`config.mk`:
```
export PLATFORM = asap7
export DESIGN_NAME = wave_rom_scheduler
export DESIGN_NICKNAME = d
export VERILOG_FILES = /design/src/rtl/wave_rom_scheduler.sv
export SDC_FILE = /design/constraint.sdc
export NUM_CORES = 1
export LEC_CHECK = 0
export BUFFER_PORTS_ARGS = -buffer_cell BUFx2_ASAP7_75t_R
export CORE_MARGIN = 3
export CORE_UTILIZATION = 56
export CORNER = WC
export CTS_CLUSTER_DIAMETER = 25
export DETAILED_ROUTE_END_ITERATION = 7
export PLACE_DENSITY = 0.81
export SYNTH_ARGS = -nofsm -noshare
export SYNTH_HDL_FRONTEND = slang
export SYNTH_SLANG_ARGS = --single-unit
```
`constraint.sdc`:
```
# times in ps, capacitances in fF
create_clock -name clk -period 2100 [get_ports clk]
set_input_delay 420 -clock clk [delete_from_list [all_inputs] [get_ports clk]]
set_output_delay 420 -clock clk [all_outputs]
set_load 10 [all_outputs]
```
`src/rtl/wave_rom_scheduler.sv`:
```
// rtl/wave_rom_scheduler.sv - two-channel DDS address sequencer time-sharing one waveform ROM
// Reads alternate ch0/ch1 each RUN cycle; a tag pipeline routes returned samples to per-channel outputs.
module wave_rom_scheduler #(
  parameter int ACC_W   = 32,
  parameter int ADDR_W  = 10,
  parameter int DATA_W  = 8,
  parameter int ROM_LAT = 1
) (
  input  logic              clk,
  input  logic              rst,
  input  logic              start,
  input  logic              stop,
  output logic              busy,
  input  logic              cfg_valid,
  output logic              cfg_ready,
  input  logic              cfg_ch,
  input  logic [ACC_W-1:0]  cfg_ftw,
  input  logic [ACC_W-1:0]  cfg_poff,
  output logic [ADDR_W-1:0] rom_addr,
  input  logic [DATA_W-1:0] rom_rd_data,
  output logic [DATA_W-1:0] ch0_data,
  output logic [DATA_W-1:0] ch1_data,
  output logic              ch0_valid,
  output logic              ch1_valid
);

  typedef enum logic {S_IDLE = 1'b0, S_RUN = 1'b1} state_e;

  state_e              state_q, state_d;
  logic                slot_q, slot_d;
  logic [ACC_W-1:0]    acc_q [2];
  logic [ACC_W-1:0]    acc_d [2];
  logic [ACC_W-1:0]    ftw_q [2];
  logic [ACC_W-1:0]    ftw_d [2];
  logic [ACC_W-1:0]    poff_q [2];
  logic [ACC_W-1:0]    poff_d [2];
  logic [ACC_W-1:0]    base [2];
  logic [ACC_W-1:0]    sum;
  logic                pend_q, pend_d;
  logic                pend_ch_q, pend_ch_d;
  logic [ACC_W-1:0]    pend_ftw_q, pend_ftw_d;
  logic [ACC_W-1:0]    pend_poff_q, pend_poff_d;
  logic                applied_q, applied_d;
  logic                rdy_q, rdy_d;
  logic [ADDR_W-1:0]   addr_q, addr_d;
  logic [ROM_LAT:0]    tag_v_q, tag_v_d;
  logic [ROM_LAT:0]    tag_ch_q, tag_ch_d;
  logic [DATA_W-1:0]   ch0_data_q, ch0_data_d;
  logic [DATA_W-1:0]   ch1_data_q, ch1_data_d;
  logic                ch0_valid_q, ch0_valid_d;
  logic                ch1_valid_q, ch1_valid_d;
  logic                issue, issue_ch, apply;

  always_comb begin
    state_d = state_q;
    case (state_q)
      S_IDLE:  if (start && !stop) state_d = S_RUN;
      S_RUN:   if (stop) state_d = S_IDLE;
      default: state_d = S_IDLE;
    endcase
  end

  always_comb begin
    // A read is issued on every edge that lands in RUN, including the start edge itself.
    issue    = (state_d == S_RUN);
    issue_ch = (state_q == S_RUN) ? slot_q : 1'b0;
    slot_d   = slot_q;
    addr_d   = addr_q;
    acc_d    = acc_q;
    ftw_d    = ftw_q;
    poff_d   = poff_q;
    sum      = '0;
    for (int i = 0; i < 2; i++) begin
      base[i] = (state_q == S_RUN) ? acc_q[i] : '0;
    end
    if (issue) begin
      sum    = base[issue_ch] + poff_q[issue_ch];
      addr_d = sum[ACC_W-1 -: ADDR_W];
      for (int i = 0; i < 2; i++) begin
        acc_d[i] = (issue_ch == i[0]) ? base[i] + ftw_q[i] : base[i];
      end
      slot_d = ~issue_ch;
    end

    // Pending config lands alongside its channel's read, which still used the old values.
    apply       = pend_q && ((state_q == S_IDLE) || (issue && (issue_ch == pend_ch_q)));
    pend_d      = pend_q;
    pend_ch_d   = pend_ch_q;
    pend_ftw_d  = pend_ftw_q;
    pend_poff_d = pend_poff_q;
    rdy_d       = rdy_q;
    applied_d   = apply && (state_q == S_RUN);
    if (apply) begin
      ftw_d[pend_ch_q]  = pend_ftw_q;
      poff_d[pend_ch_q] = pend_poff_q;
      pend_d            = 1'b0;
    end
    if (cfg_valid && rdy_q) begin
      pend_d      = 1'b1;
      pend_ch_d   = cfg_ch;
      pend_ftw_d  = cfg_ftw;
      pend_poff_d = cfg_poff;
      rdy_d       = 1'b0;
    end
    if ((apply && (state_q == S_IDLE)) || applied_q) rdy_d = 1'b1;

    tag_v_d     = {tag_v_q[ROM_LAT-1:0], issue};
    tag_ch_d    = {tag_ch_q[ROM_LAT-1:0], issue_ch};
    ch0_valid_d = tag_v_q[ROM_LAT] & ~tag_ch_q[ROM_LAT];
    ch1_valid_d = tag_v_q[ROM_LAT] & tag_ch_q[ROM_LAT];
    ch0_data_d  = ch0_valid_d ? rom_rd_data : ch0_data_q;
    ch1_data_d  = ch1_valid_d ? rom_rd_data : ch1_data_q;
  end

  always_ff @(posedge clk or posedge rst) begin
    if (rst) begin
      state_q     <= S_IDLE;
      slot_q      <= 1'b0;
      for (int i = 0; i < 2; i++) begin
        acc_q[i]  <= '0;
        ftw_q[i]  <= '0;
        poff_q[i] <= '0;
      end
      pend_q      <= 1'b0;
      pend_ch_q   <= 1'b0;
      pend_ftw_q  <= '0;
      pend_poff_q <= '0;
      applied_q   <= 1'b0;
      rdy_q       <= 1'b1;
      addr_q      <= '0;
      tag_v_q     <= '0;
      tag_ch_q    <= '0;
      ch0_data_q  <= '0;
      ch1_data_q  <= '0;
      ch0_valid_q <= 1'b0;
      ch1_valid_q <= 1'b0;
    end else begin
      state_q     <= state_d;
      slot_q      <= slot_d;
      acc_q       <= acc_d;
      ftw_q       <= ftw_d;
      poff_q      <= poff_d;
      pend_q      <= pend_d;
      pend_ch_q   <= pend_ch_d;
      pend_ftw_q  <= pend_ftw_d;
      pend_poff_q <= pend_poff_d;
      applied_q   <= applied_d;
      rdy_q       <= rdy_d;
      addr_q      <= addr_d;
      tag_v_q     <= tag_v_d;
      tag_ch_q    <= tag_ch_d;
      ch0_data_q  <= ch0_data_d;
      ch1_data_q  <= ch1_data_d;
      ch0_valid_q <= ch0_valid_d;
      ch1_valid_q <= ch1_valid_d;
    end
  end

  assign busy      = (state_q == S_RUN);
  assign cfg_ready = rdy_q;
  assign rom_addr  = addr_q;
  assign ch0_data  = ch0_data_q;
  assign ch1_data  = ch1_data_q;
  assign ch0_valid = ch0_valid_q;
  assign ch1_valid = ch1_valid_q;

endmodule
```
After elaboration in Yosys (flattened, before gate mapping)
Cells that the tools add are included.

Bitwise gates (word level): 7. Reduce and logical (&&, ||, !) cells: 12. Multiplexer cells: 22. Eq/ne operators: 1. Order comparisons: 3. Add/subtract/negate cells: 3.

Operators with widths (count): 32-bit two-way mux (11); 64-bit bitwise mux (2); 32-bit adder (3); 32-bit demux with 1-bit select (1); 1-bit logical AND (7); 1-bit two-way mux (7); 2-bit greater-or-equal comparator (second input constant) (2); 1-bit inverter with 2-bit output (2); 2-bit nonzero test (2); 1-bit inverter (3); 1-bit bitwise AND (2); 1-bit logical OR (2); 2-bit by 1-bit less-than comparator with 1-bit output (second input constant) (1); 1-bit one-hot mux with 2 select lines (1); 1-bit == test (1); 1-bit zero test (1).

Word-level logic and storage cells: 69. Output and inout port bits: 30. Bits of input ports: 78. Bits in registers: 294.

Depth between registers and ports, before layout
Gate-level depths: netlist of run 1.

Depth in word-level cells: 10. Depth in mapped cells: 22. Depth with buffers taken out: 12.

Worst setup path after synthesis of run 1
OpenSTA, ideal clock, no wires.

Path kind: flip-flop to flip-flop. Start: register tag_v_q[0] (netlist name). End: register acc_q[62] (netlist name). Clock period less this slack: 1143.4 ps. Setup slack: 956.6 ps. Path buffers: 9. Required time: 2063.2 ps. Stages on the path, launching flop included: 22. Arrival time: 1106.6 ps. Library setup time: 36.8 ps. Cell sequence: DFFASRHQNx1 -> BUFx3 -> BUFx3 -> BUFx3 -> BUFx3 -> BUFx3 -> BUFx3 -> BUFx3 -> BUFx2 -> BUFx2 -> OR3x1 -> FAx1 -> INVx1 -> OR3x1 -> AO31x2 -> AO32x1 -> OA211x2 -> OA211x2 -> OR2x2 -> OA31x2 -> NAND2x1 -> AND5x1.

RTL lines: end signal, assigned by index (RTL line 120) `acc_q[i] <= '0;`; end signal, assigned (RTL line 140) `acc_q <= acc_d;`; end, declared (RTL line 31) `logic [ACC_W-1:0] acc_q [2];`.

==> summary.txt, run 1 <==
Outcome
  • Status: complete, but fails checks
  • Failing checks: max-slew violations

Clocking
  • Longest Clk Path Bufs: 3
  • Post-cts gate resize count: 0
  • CTS tree: done
  • Setup bufs post-CTS: 0
  • Worst-path clk slew: between 20 and 25 ps
  • # hold bufs at CTS: 0
  • Inserted Clock Buffers: 19
  • CTS root buf: BUFx8
  • Clk Latency, worst-skew pair: 132 ps
  • CTS sink count: 293
  • CTS H-tree lvls: 1

Timing
  • Peak Freq: 912.1 MHz
  • Final Cycle Share: 52.21%
  • Slew HR: -27.42%
  • Setup TNS: 0 ps
  • Post-route worst setup slack: 1004 ps
  • Min cycle time layout: 1096 ps
  • Final Max Slew Viols: 48
  • Final hold vios: 0
  • Least-Margin Pin Slew: approximately 400 ps
  • RSZ-0062 raised after global routing: no
  • Skew final: 12.84 ps
  • Hold Slack: 65.65 ps
  • Final setup fails: 0

Power
  • Max VDD drop: 1.188 mV
  • Final Power: ~1.1 mW
  • P_leak: 3637 nW
  • PD cells: 2857 nW/um^2

GRT
  • Vias in the first global route: between 20000 and 25000
  • M2 Use GR: 22.86%
  • GRT Total Usage: between 10% and 20%
  • Gr busiest metal: M2
  • First-pass GRT wire length: about 13000 um
  • M3 usage: 21.48%
  • M4 Track Usage GR: under 10%
  • Total grt overflow: 0
  • Pin count of the biggest net entering global routing: 94

Setup path
  • WP data required: 2196 ps
  • Setup crit start kind: flop
  • WS Path Type: flop to flop
  • Worst setup EP type: flop
  • Crit-path max FO: 67
  • Worst-path cell with the longest stage delay: DFFASRHQNx1
  • Slowest Stage Delay on Critical Path: ~120 ps
  • Worst path arrival time: around 1200 ps
  • Worst-path cell chain: BUFx3 > BUFx2 > BUFx5 > OR3x1 > FAx1 > INVx1 > OR3x1 > AO31x2 > AO32x1 > OA211x2 > OA211x2 > OR2x2 > OA31x2 > NAND2x1 > AND5x1

Yosys
  • Ys flop type: DFFASRHQNx1
  • Synthesized area: 356.9 um^2
  • Mapped Cells: 2752
  • Sequential area share after synthesis: 31.12%
  • Syn Area/Cell: approximately 0.13 um^2
  • Synth cell types: 47
  • Ys async rst share: 100.0%
  • Yosys reg bits: 293
  • Yosys warning count: 1

Floorplanning
  • Die H: 31.25 um
  • # rows: 92
  • Die area: 976.3 um^2
  • Number of I/O pins: 108
  • Die Wd: 31.25 um
  • Initial Util: 56.98%
  • Core area: 626.4 um^2

Drt
  • Wire length per cell: 2.707 um
  • Via density per instance: 8.485
  • Initial DRC Count: 823
  • Total number of vias: around 27000
  • Drt total wl: about 8600 um
  • Pre-Repair DR Iteration Count: 4
  • DRC viols: 0
  • Post-route ant nets: 0

Placement
  • DP Area: 367.9 um^2
  • Placed Cells: 3160
  • RePlAce Congestion: about 0.63
  • DP Worst Slack: approximately 1000 ps
  • Port Buffer Count: 107
  • Final HPWL DP: between 6000 and 7000 um

Finish
  • Layout fillers: 3251
  • Fin nets: just over 3000
  • Fin area: 375.6 um^2
  • Ratio of cells with drive above 1 in the final layout: 31.43%
  • Ant. Diodes: 0
  • Fin cells: roughly 3200
  • Area growth, synth to finish: 5.245%
  • Final Util: between 50% and 60%
  • Most frequent cells in the layout: DFFASRHQNx1, TIEHIx1, NAND2x1

Flow run
  • Maxcap violations: 0

Min path
  • Worst min path class: flop to flop
[registers in the layout, summed over array words and instances (netlist names)]
name	cells
acc_q	64
applied_q	1
cfg_ready	1
ch0_data	8
ch0_valid	1
ch1_data	8
ch1_valid	1
ftw_q	64
pend_ch_q	1
pend_ftw_q	32
pend_poff_q	32
pend_q	1
poff_q	64
rom_addr	10
slot_q	1
tag_ch_q	2
tag_v_q	2
[where the power goes]
| part | switching [mW] | internal, mW |
|---|---|---|
| sequential | 0.123 | 0.221 |
| combinational | 0.292 | 0.331 |
| clock | 0.0475 | 0.0550 |
[cells by family after synthesis]
| group | synth area share [%] |
|---|---|
| buffers and inverters | 7.611 |
| other | 0.01226 |
| flip-flops | 31.12 |
| AND/OR/NAND/NOR | 23.33 |
| adder cells (fa/ha/maj) | 2.063 |
| XOR/XNOR | 6.083 |
| AO/OA/AOI/OAI | 29.78 |
[cell type report]
class	count	area (um^2)	share of cell area (%)
clock buffers	27	6.940	1.848
clock inverters	6	0.7727	0.2057
inverters	174	7.829	2.084
multi-input cells	2032	218.6	58.21
flip-flops and latches	293	111.1	29.57
well taps	231	6.736	1.793
tie cells	293	12.82	3.412
repair buffers	137	10.82	2.880
[cell usage after synthesis, types with 2 or more instances]
| master | instances | area share (%) |
|---|---|---|
| AOI221x1 | 5 | 0.29 |
| DFFASRHQNx1 | 293 | 31 |
| AND5x1 | 9 | 0.29 |
| NOR2x1 | 68 | 1.7 |
| OA21x2 | 244 | 7.0 |
| OA211x2 | 49 | 1.6 |
| AO21x1 | 207 | 5.1 |
| BUFx4f | 3 | 0.098 |
| OAI21x1 | 54 | 1.8 |
| XNOR2x2 | 109 | 4.9 |
| OA22x2 | 14 | 0.57 |
| NAND2x1 | 246 | 6.0 |
| BUFx12f | 3 | 0.22 |
| OR5x1 | 8 | 0.26 |
| OR3x1 | 154 | 3.8 |
| FAx1 | 2 | 0.11 |
| AO211x2 | 16 | 1.0 |
| NAND3x1 | 2 | 0.090 |
| AOI211x1 | 11 | 0.54 |
| OR2x2 | 80 | 2.0 |
| BUFx3 | 19 | 0.47 |
| AND3x1 | 118 | 2.9 |
| OA33x2 | 2 | 0.082 |
| OA31x2 | 12 | 0.74 |
| BUFx2 | 225 | 4.6 |
| BUFx6f | 2 | 0.082 |
| AND4x1 | 39 | 1.1 |
| NOR3x1 | 11 | 0.49 |
| XOR2x2 | 22 | 0.99 |
| AOI21x1 | 166 | 5.4 |
| AO32x1 | 23 | 0.75 |
| AO221x1 | 28 | 1.1 |
| AO31x2 | 9 | 0.59 |
| MAJx2 | 53 | 1.9 |
| OAI22x1 | 16 | 0.65 |
| AO22x1 | 32 | 1.2 |
| INVx1 | 172 | 2.1 |
| AOI22x1 | 31 | 1.3 |
| AND2x2 | 142 | 3.5 |
| OR4x1 | 43 | 1.2 |
| XNOR2x1 | 4 | 0.20 |
[worst max-delay path: cells and delay by family (launching register included)]
family | cells | cell delay, ps
fa+ha+maj | 1 | 55
flops | 1 | 120
compound gates | 5 | 266
buf+inv | 4 | 336
simple gates | 5 | 263
[per-layer routing]
metal	up-vias	part of all wire (%)	wire length, um
M5	8	4.0	345
M2	15010	33	2840
M6	0	0.046	4
M7	-	0	0
M3	2130	50	4312
M4	220	13	1142
M1	9722	-	-
[worst paths after layout]
check                            start             end  slack, ps  cells past startpoint
max                         tag_v_q[0]       acc_q[62]       1004                     15
max reg2reg                 tag_v_q[0]       acc_q[62]       1004                     15
min                        tag_ch_q[0]     tag_ch_q[1]         66                      1
min reg2reg                tag_ch_q[0]     tag_ch_q[1]         66                      1
min in group asynchronous          rst  pend_ftw_q[11]        328                      2
max in group asynchronous          rst     ch1_data[0]       1378                      4
(Power assumes the default switching activity.)
==> inputs of run 2 (changes only) <==
--- a/config.mk
+++ b/config.mk
@@ -5,6 +5,7 @@
 export SDC_FILE = /design/constraint.sdc
 export NUM_CORES = 1
 export LEC_CHECK = 0
+export ABC_AREA = 1
 export BUFFER_PORTS_ARGS = -buffer_cell BUFx2_ASAP7_75t_R
 export CORE_MARGIN = 3
 export CORE_UTILIZATION = 56
==> constraint.sdc (replaced) <==
# times in ps, capacitances in fF
create_clock -name clk -period 900 [get_ports clk]
set_input_delay 180 -clock clk [delete_from_list [all_inputs] [get_ports clk]]
set_output_delay 180 -clock clk [all_outputs]
set_load 10 [all_outputs]
==> run 2 against run 1 <==
  * The flow now finishes without violations
  * Synthesized area shrank 8.7%
  * Largest cell class unchanged
  * Clock power grew 130%
  * Critical endpoint is now rom_addr[8]
  * Design area decreased by 6.1%
  * Die area shrank 7.1%
  * Sequential share of layout area grew 1.9 points
  * Register-to-register slack worse by 890 ps
  * First-iteration DRC count is 45% lower
  * Synthesized cell count fell by 6.6%
  * Maximum frequency is 39% higher
  * Wire length shrank 15%
  * Sequential power rose by 69%
  * Clock skew hardly changed
==> summary.txt, run 2 <==
Outcome
  • Status: finished clean

Flow run
  • Maxcap violations: 0 (unchanged)

Power
  • Clock power frac: 13.0% (+3.4 points)
  • Seq pwr share: 32.5% (+0.3 points)
  • Sw frac: 45.83% (+2.7 points)
  • PD cells: 5082 nW/um^2 (+78%)
  • Final Power: 1.792 mW (+67%)
  • Net Switching: 821.1 uW (+78%)
  • Cell-internal power: 967.0 uW (+59%)
  • Max VDD drop: 2.291 mV (+93%)
  • P_leak: 3452 nW (-5.1%)
  • Combinational Power Share: 54.5% (-3.8 points)

Finish
  • Fin nets: 3000 (-0.99%)
  • Layout fillers: 2933 (-9.8%)
  • Ant. Diodes: 0 (unchanged)
  • FF+latch area: 111.1 um^2 (unchanged)
  • Most frequent cells in the layout: NOR2x1, AO21x1, INVx1, DFFASRHQNx1, TIEHIx1
  • Ratio of cells with drive above 1 in the final layout: 19.47% (-12 points)
  • Multi-input logic area: 191.1 um^2 (-13%)
  • Fin area: 352.6 um^2 (-6.1%)
  • Final Util: 61.61% (+1.6 points)
  • Largest registers: acc_q (64), ftw_q (64), poff_q (64)
  • Area growth, synth to finish: 8.241%
  • Leading cell type in the layout, fill and taps excluded: NOR2x1

Timing
  • Skew final: 12.82 ps (-0.02070 ps)
  • Final Cycle Share: 87.33% (+35 points)
  • Setup TNS: 0 ps (unchanged)
  • Slew HR: 15.21% (+43 points)
  • Final Max Slew Viols: 0 (-100%)
  • Min cycle time layout: 786.0 ps (-310.4 ps)
  • Final hold vios: 0 (unchanged)
  • RSZ-0062 raised after global routing: no
  • Least-Margin Pin Slew: 271.3 ps (-136.4 ps)
  • Final setup fails: 0 (unchanged)
  • Peak Freq: 1272 MHz (+39%)

Clocking
  • Worst-path clk slew: 23 ps (about the same)
  • Longest Clk Path Bufs: 3 (unchanged)
  • CTS sink count: 293 (unchanged)
  • CTS tree: done
  • # hold bufs at CTS: 0 (unchanged)
  • Setup bufs post-CTS: 0 (unchanged)
  • Inserted Clock Buffers: 19 (unchanged)
  • CTS H-tree lvls: 1 (unchanged)
  • Post-cts gate resize count: 0 (unchanged)
  • CTS root buf: BUFx8
  • Clk Latency, worst-skew pair: 132 ps (about the same)

Yosys
  • Yosys warning count: 1 (unchanged)
  • Ys flop type: DFFASRHQNx1
  • Ys async rst share: 100.0% (unchanged)
  • Share of the synthesized area in the top cell type: 34.10% (+3.0 points)
  • Top post-synthesis cells by area: DFFASRHQNx1, NOR2x1, AO21x1
  • Synth cell types: 45 (-4.3%)
  • Sequential area share after synthesis: 34.10% (+3.0 points)
  • Synthesized area: 325.7 um^2 (-8.7%)
  • Top post-synthesis cells by count: NOR2x1, AO21x1, INVx1, DFFASRHQNx1, OAI21x1
  • Yosys reg bits: 293 (unchanged)
  • Syn Area/Cell: 0.1268 um^2 (-2.2%)
  • Mapped Cells: 2569 (-6.6%)
  • Top-count cell post-synth: NOR2x1
  • Yosys top cell by area: DFFASRHQNx1

GRT
  • First-pass GRT wire length: 11330 um (-14%)
  • GRT Total Usage: 9.563% (-0.68 points)
  • Pin count of the biggest net entering global routing: 86 (-8.5%)
  • Total grt overflow: 0 (unchanged)
  • Vias in the first global route: 20850 (-12%)

Placement
  • Port Buffer Count: 107 (unchanged)
  • Final HPWL DP: 5823 um (-9.0%)
  • DP Area: 345.0 um^2 (-6.2%)
  • RePlAce Congestion: 0.6069 (-3.8%)

Drt
  • WL M2: 2558 um (-9.9%)
  • Drt total wl: 7334 um (-15%)
  • Post-route ant nets: 0 (unchanged)
  • Pre-Repair DR Iteration Count: 4 (unchanged)
  • WL M3: 3573 um (-17%)
  • M4 wire len: 1065 um (-6.7%)
  • Total number of vias: 23060 (-15%)
  • Via density per instance: 7.418 (-13%)
  • Initial DRC Count: 452 (-45%)
  • Wire length per cell: 2.360 um (-13%)
  • DRC viols: 0 (unchanged)

Setup path
  • Setup crit start kind: flop
  • WP data required: 991 ps (-1205 ps)
  • Worst path arrival time: 877 ps (-316 ps)
  • Crit-path max FO: 36 (-46%)
  • WS Path Type: flop to flop
  • Worst setup EP type: flop

Floorplanning
  • Initial Util: 56.92% (about the same)
  • Die area: 907.0 um^2 (-7.1%)
  • Core area: 572.2 um^2 (-8.6%)
  • Number of I/O pins: 108 (unchanged)
  • Die Wd: 30.12 um (-3.6%)
  • Die H: 30.12 um (-3.6%)
  • # rows: 88 (-4.3%)

Min path
  • Worst min path class: flop to flop
-- run 2: per-stage QoR --
step / instances / hold WS (ps) / setup slack (ps)
6_report: 3108 / 67.01 / 114.0
5_1_grt: 3108 / 68.14 / 100.7
4_1_cts: 3108 / 66.83 / 136.9
3_5_place_dp: 3075 / 70.68 / 139.6
3_3_place_gp: 3075 / 68.05 / 150.0
2_1_floorplan: 2861 / 67.23 / 124.7
-- run 2: cell type report --
class | count | area share [%]
clock buffers | 20 | 1.662
clock inverters | 13 | 0.4880
inverters | 313 | 4.057
multi-input cells | 1865 | 54.20
flip-flops and latches | 293 | 31.50
well taps | 176 | 1.456
tie cells | 293 | 3.635
repair buffers | 135 | 3.002
-- run 2: metal layers --
| metal | GRT usage [%] | share of wire, % |
|---|---|---|
| M4 | 3.458 | 15 |
| M5 | 1.216 | 1.9 |
| M6 | 0 | 0 |
| M3 | 19.42 | 49 |
| M7 | 0 | 0 |
| M2 | 22.33 | 35 |
-- run 2: path summary, 6_finish.rpt --
kind / start / cells after the start / slack [ps] / to
worst min-delay path: tag_ch_q[0] / 1 / 67 / tag_ch_q[1]
max in group asynchronous: rst / 3 / 602 / pend_ftw_q[21]
worst min register to register: tag_ch_q[0] / 1 / 67 / tag_ch_q[1]
min in group asynchronous: rst / 2 / 81 / pend_ftw_q[1]
worst max register to register: tag_v_q[0] / 15 / 114 / rom_addr[8]
worst max-delay path: tag_v_q[0] / 15 / 114 / rom_addr[8]
-- run 2: cell families after synthesis --
group	count (synthesis)	share of synthesized area, %
AOI/OAI and AO/OA	841	27.14
other	1	0.01343
DFF	293	34.10
and+or+nand+nor	926	26.70
buffers and inverters	410	7.229
adders and majority gates	6	0.2865
xor gates and xnor gates	92	4.539
-- run 2: critical path: stages (launching register included) --
cell and delay, ps:
DFFASRHQNx1 117, BUFx5 104, NOR2x1 83, NAND2x1 44, NAND2x1 42, XOR2x2 74
NAND2x2 29, NOR2x2 37, INVx3 23, NOR2x2 24, NAND2x1 19, NAND2x1 34
INVx2 17, AOI21x1 20, OAI21x1 22, NAND2x2 23
-- run 2: power groups by stage --
stage | registers (mW) | logic, mW | clock network (mW)
2_1_floorplan | 0.564 | 0.866 | 0
3_3_place_gp | 0.584 | 0.955 | 0
3_5_place_dp | 0.586 | 0.969 | 0
4_1_cts | 0.581 | 0.973 | 0.234
5_1_grt | 0.589 | 1.02 | 0.243
6_report | 0.582 | 0.977 | 0.233
==> inputs of run 3 (changes only) <==
--- a/config.mk
+++ b/config.mk
@@ -7,12 +7,13 @@
 export LEC_CHECK = 0
 export ABC_AREA = 1
 export BUFFER_PORTS_ARGS = -buffer_cell BUFx2_ASAP7_75t_R
+export CORE_ASPECT_RATIO = 0.9
 export CORE_MARGIN = 3
 export CORE_UTILIZATION = 56
 export CORNER = WC
 export CTS_CLUSTER_DIAMETER = 25
 export DETAILED_ROUTE_END_ITERATION = 7
-export PLACE_DENSITY = 0.81
+export PLACE_DENSITY = 0.79
 export SYNTH_ARGS = -nofsm -noshare
 export SYNTH_HDL_FRONTEND = slang
 export SYNTH_SLANG_ARGS = --single-unit
==> constraint.sdc (replaced) <==
# times in ps, capacitances in fF
create_clock -name clk -period 800 [get_ports clk]
set_input_delay 160 -clock clk [delete_from_list [all_inputs] [get_ports clk]]
set_output_delay 160 -clock clk [all_outputs]
set_load 10 [all_outputs]
==> run 3 against run 2 <==
  * Clock-buffer cell count up 7
  * Critical path type unchanged
  * Combinational power up 13%
  * Hold slack worse by 12 ps
  * Clock power up 14%
  * Die area about the same
  * Utilization up 0.67 points
  * Design area up 0.48%
  * Non-clock buffer count up 6
==> summary.txt, run 3 (synthesis gave the netlist of run 2 again) <==
Setup path
  • WS Path Type: flop to flop
  • Crit-path max FO: 41 (+14%)
  • Worst setup EP type: flop
  • WP data required: 891 ps (-99 ps)
  • Setup crit start kind: flop
  • Worst path arrival time: 829 ps (-48 ps)

Finish
  • Layout fillers: 2958 (+0.85%)
  • Leading cell type in the layout, fill and taps excluded: NOR2x1
  • Ratio of cells with drive above 1 in the final layout: 19.67% (+0.19 points)
  • Ant. Diodes: 0 (unchanged)
  • Area growth, synth to finish: 8.756%
  • FF+latch area: 111.1 um^2 (unchanged)
  • Fin nets: 3006 (+0.20%)
  • Most frequent cells in the layout: NOR2x1, AO21x1, INVx1, DFFASRHQNx1, TIEHIx1
  • Largest registers: acc_q (64), ftw_q (64), poff_q (64)
  • Multi-input logic area: 191.1 um^2 (unchanged)

GRT
  • Total grt overflow: 0 (unchanged)
  • Vias in the first global route: 20650 (-0.97%)
  • First-pass GRT wire length: 11470 um (+1.3%)
  • Pin count of the biggest net entering global routing: 90 (+4.7%)
  • GRT Total Usage: 9.653% (+0.090 points)

Clocking
  • CTS sink count: 293 (unchanged)
  • Worst-path clk slew: 25 ps (+2 ps)
  • CTS tree: done
  • Post-cts gate resize count: 0 (unchanged)
  • CTS H-tree lvls: 1 (unchanged)
  • Setup bufs post-CTS: 0 (unchanged)
  • Clk Latency, worst-skew pair: 133 ps (+2 ps)
  • CTS root buf: BUFx8
  • Longest Clk Path Bufs: 3 (unchanged)
  • Inserted Clock Buffers: 19 (unchanged)
  • # hold bufs at CTS: 0 (unchanged)

Power
  • Final Power: 2.020 mW (+13%)
  • P_leak: 3471 nW (+0.55%)
  • Max VDD drop: 2.356 mV (+2.9%)
  • PD cells: 5702 nW/um^2 (+12%)

Drt
  • Post-route ant nets: 0 (unchanged)
  • Pre-Repair DR Iteration Count: 4 (unchanged)
  • Wire length per cell: 2.385 um (+1.1%)
  • Total number of vias: 23430 (+1.6%)
  • Initial DRC Count: 536 (+19%)
  • Via density per instance: 7.445 (+0.36%)
  • Drt total wl: 7505 um (+2.3%)
  • DRC viols: 0 (unchanged)

Placement
  • Port Buffer Count: 107 (unchanged)
  • RePlAce Congestion: 0.6229 (+2.6%)
  • Final HPWL DP: 5985 um (+2.8%)

Timing
  • Setup TNS: 0 ps (unchanged)
  • Hold Slack: 55.27 ps (-11.74 ps)
  • Slew HR: 21.72% (+6.5 points)
  • Final hold vios: 0 (unchanged)
  • Final setup fails: 0 (unchanged)
  • Skew final: 13.50 ps (+0.6808 ps)
  • Final Cycle Share: 92.18% (+4.8 points)
  • Final Max Slew Viols: 0 (unchanged)
  • Min cycle time layout: 737.4 ps (-48.59 ps)
  • RSZ-0062 raised after global routing: no
  • Least-Margin Pin Slew: 250.5 ps (-20.80 ps)
  • Peak Freq: 1356 MHz (+6.6%)

Floorplanning
  • Initial Util: 57.27% (+0.35 points)
  • Number of I/O pins: 108 (unchanged)
  • Die Wd: 31.42 um (+4.3%)
  • # rows: 83 (-5.7%)
  • Die area: 907.4 um^2 (about the same)
  • Die H: 28.88 um (-4.1%)
  • Core area: 568.8 um^2 (-0.61%)

Min path
  • Worst min path class: primary input to flop

Flow run
  • Maxcap violations: 0 (unchanged)

Outcome
  • Status: finished clean
-- run 3: changes by cell type in the layout (fill, tap and decap cells not counted), moves of 3 or more --
cell    previous run  this run
BUFx2            120       124
BUFx3              3         7
BUFx5              6         2
BUFx6f             6        12
BUFx8              3         6
INVx3              9         6
-- run 3: layout make-up --
class | instances | area share [%]
clock buffer | 27 | 1.885
clock inverter | 7 | 0.2511
inverter | 313 | 4.038
multi-input combinational | 1865 | 53.94
sequential | 293 | 31.35
tap | 208 | 1.712
tie | 293 | 3.618
timing repair buffer | 141 | 3.202
-- run 3: critical path, stage by stage (launching register included) --
cell and delay, ps:
DFFASRHQNx1 121, BUFx6f 68, BUFx2 82, OAI21x1 31, OAI21x1 54, XOR2x2 79, NAND2x1 32, NOR2x1 25
NAND2x1 18, NOR2x1 18, NOR2x1 19, NAND2x1 27, INVx1 20, AOI21x1 20, NOR2x1 25, OAI21x1 19
-- run 3: final timing paths --
kind	slack, ps	start	to	cells after the start
setup / recovery	63	tag_v_q[0]	rom_addr[3]	15
hold / removal	55	cfg_poff[19]	pend_poff_q[19]	2
setup reg to reg	63	tag_v_q[0]	rom_addr[3]	15
hold reg to reg	68	tag_ch_q[0]	tag_ch_q[1]	1
max in group asynchronous	514	rst	ch1_data[0]	3
min in group asynchronous	62	rst	pend_poff_q[19]	2
-- run 3: metal layers --
| metal | track usage [%] | wire length, um |
|---|---|---|
| M7 | 0 | 0 |
| M6 | 0 | 0 |
| M5 | 1.160 | 135 |
| M4 | 3.172 | 1124 |
| M3 | 18.54 | 3496 |
| M2 | 24.14 | 2749 |
-- run 3: per-stage QoR --
| stage | cells | utilization (%) | setup slack (ps) | cell area [um^2] |
|---|---|---|---|---|
| final | 3147 | 62.28 | 62.58 | 354.2 |
| after global routing | 3147 | 62.28 | 43.65 | 354.2 |
| after CTS | 3147 | 62.28 | 75.28 | 354.2 |
| after detailed placement | 3113 | 60.95 | 78.27 | 346.7 |
| after global placement | 3113 | 60.95 | 85.63 | 346.7 |
| after floorplan | 2861 | - | 44.71 | 338.5 |
-- run 3: power breakdown --
part	switching, mW	total, mW	internal [mW]
Clock	0.125	0.265	0.139
Combinational	0.668	1.10	0.430
Sequential	0.127	0.654	0.527
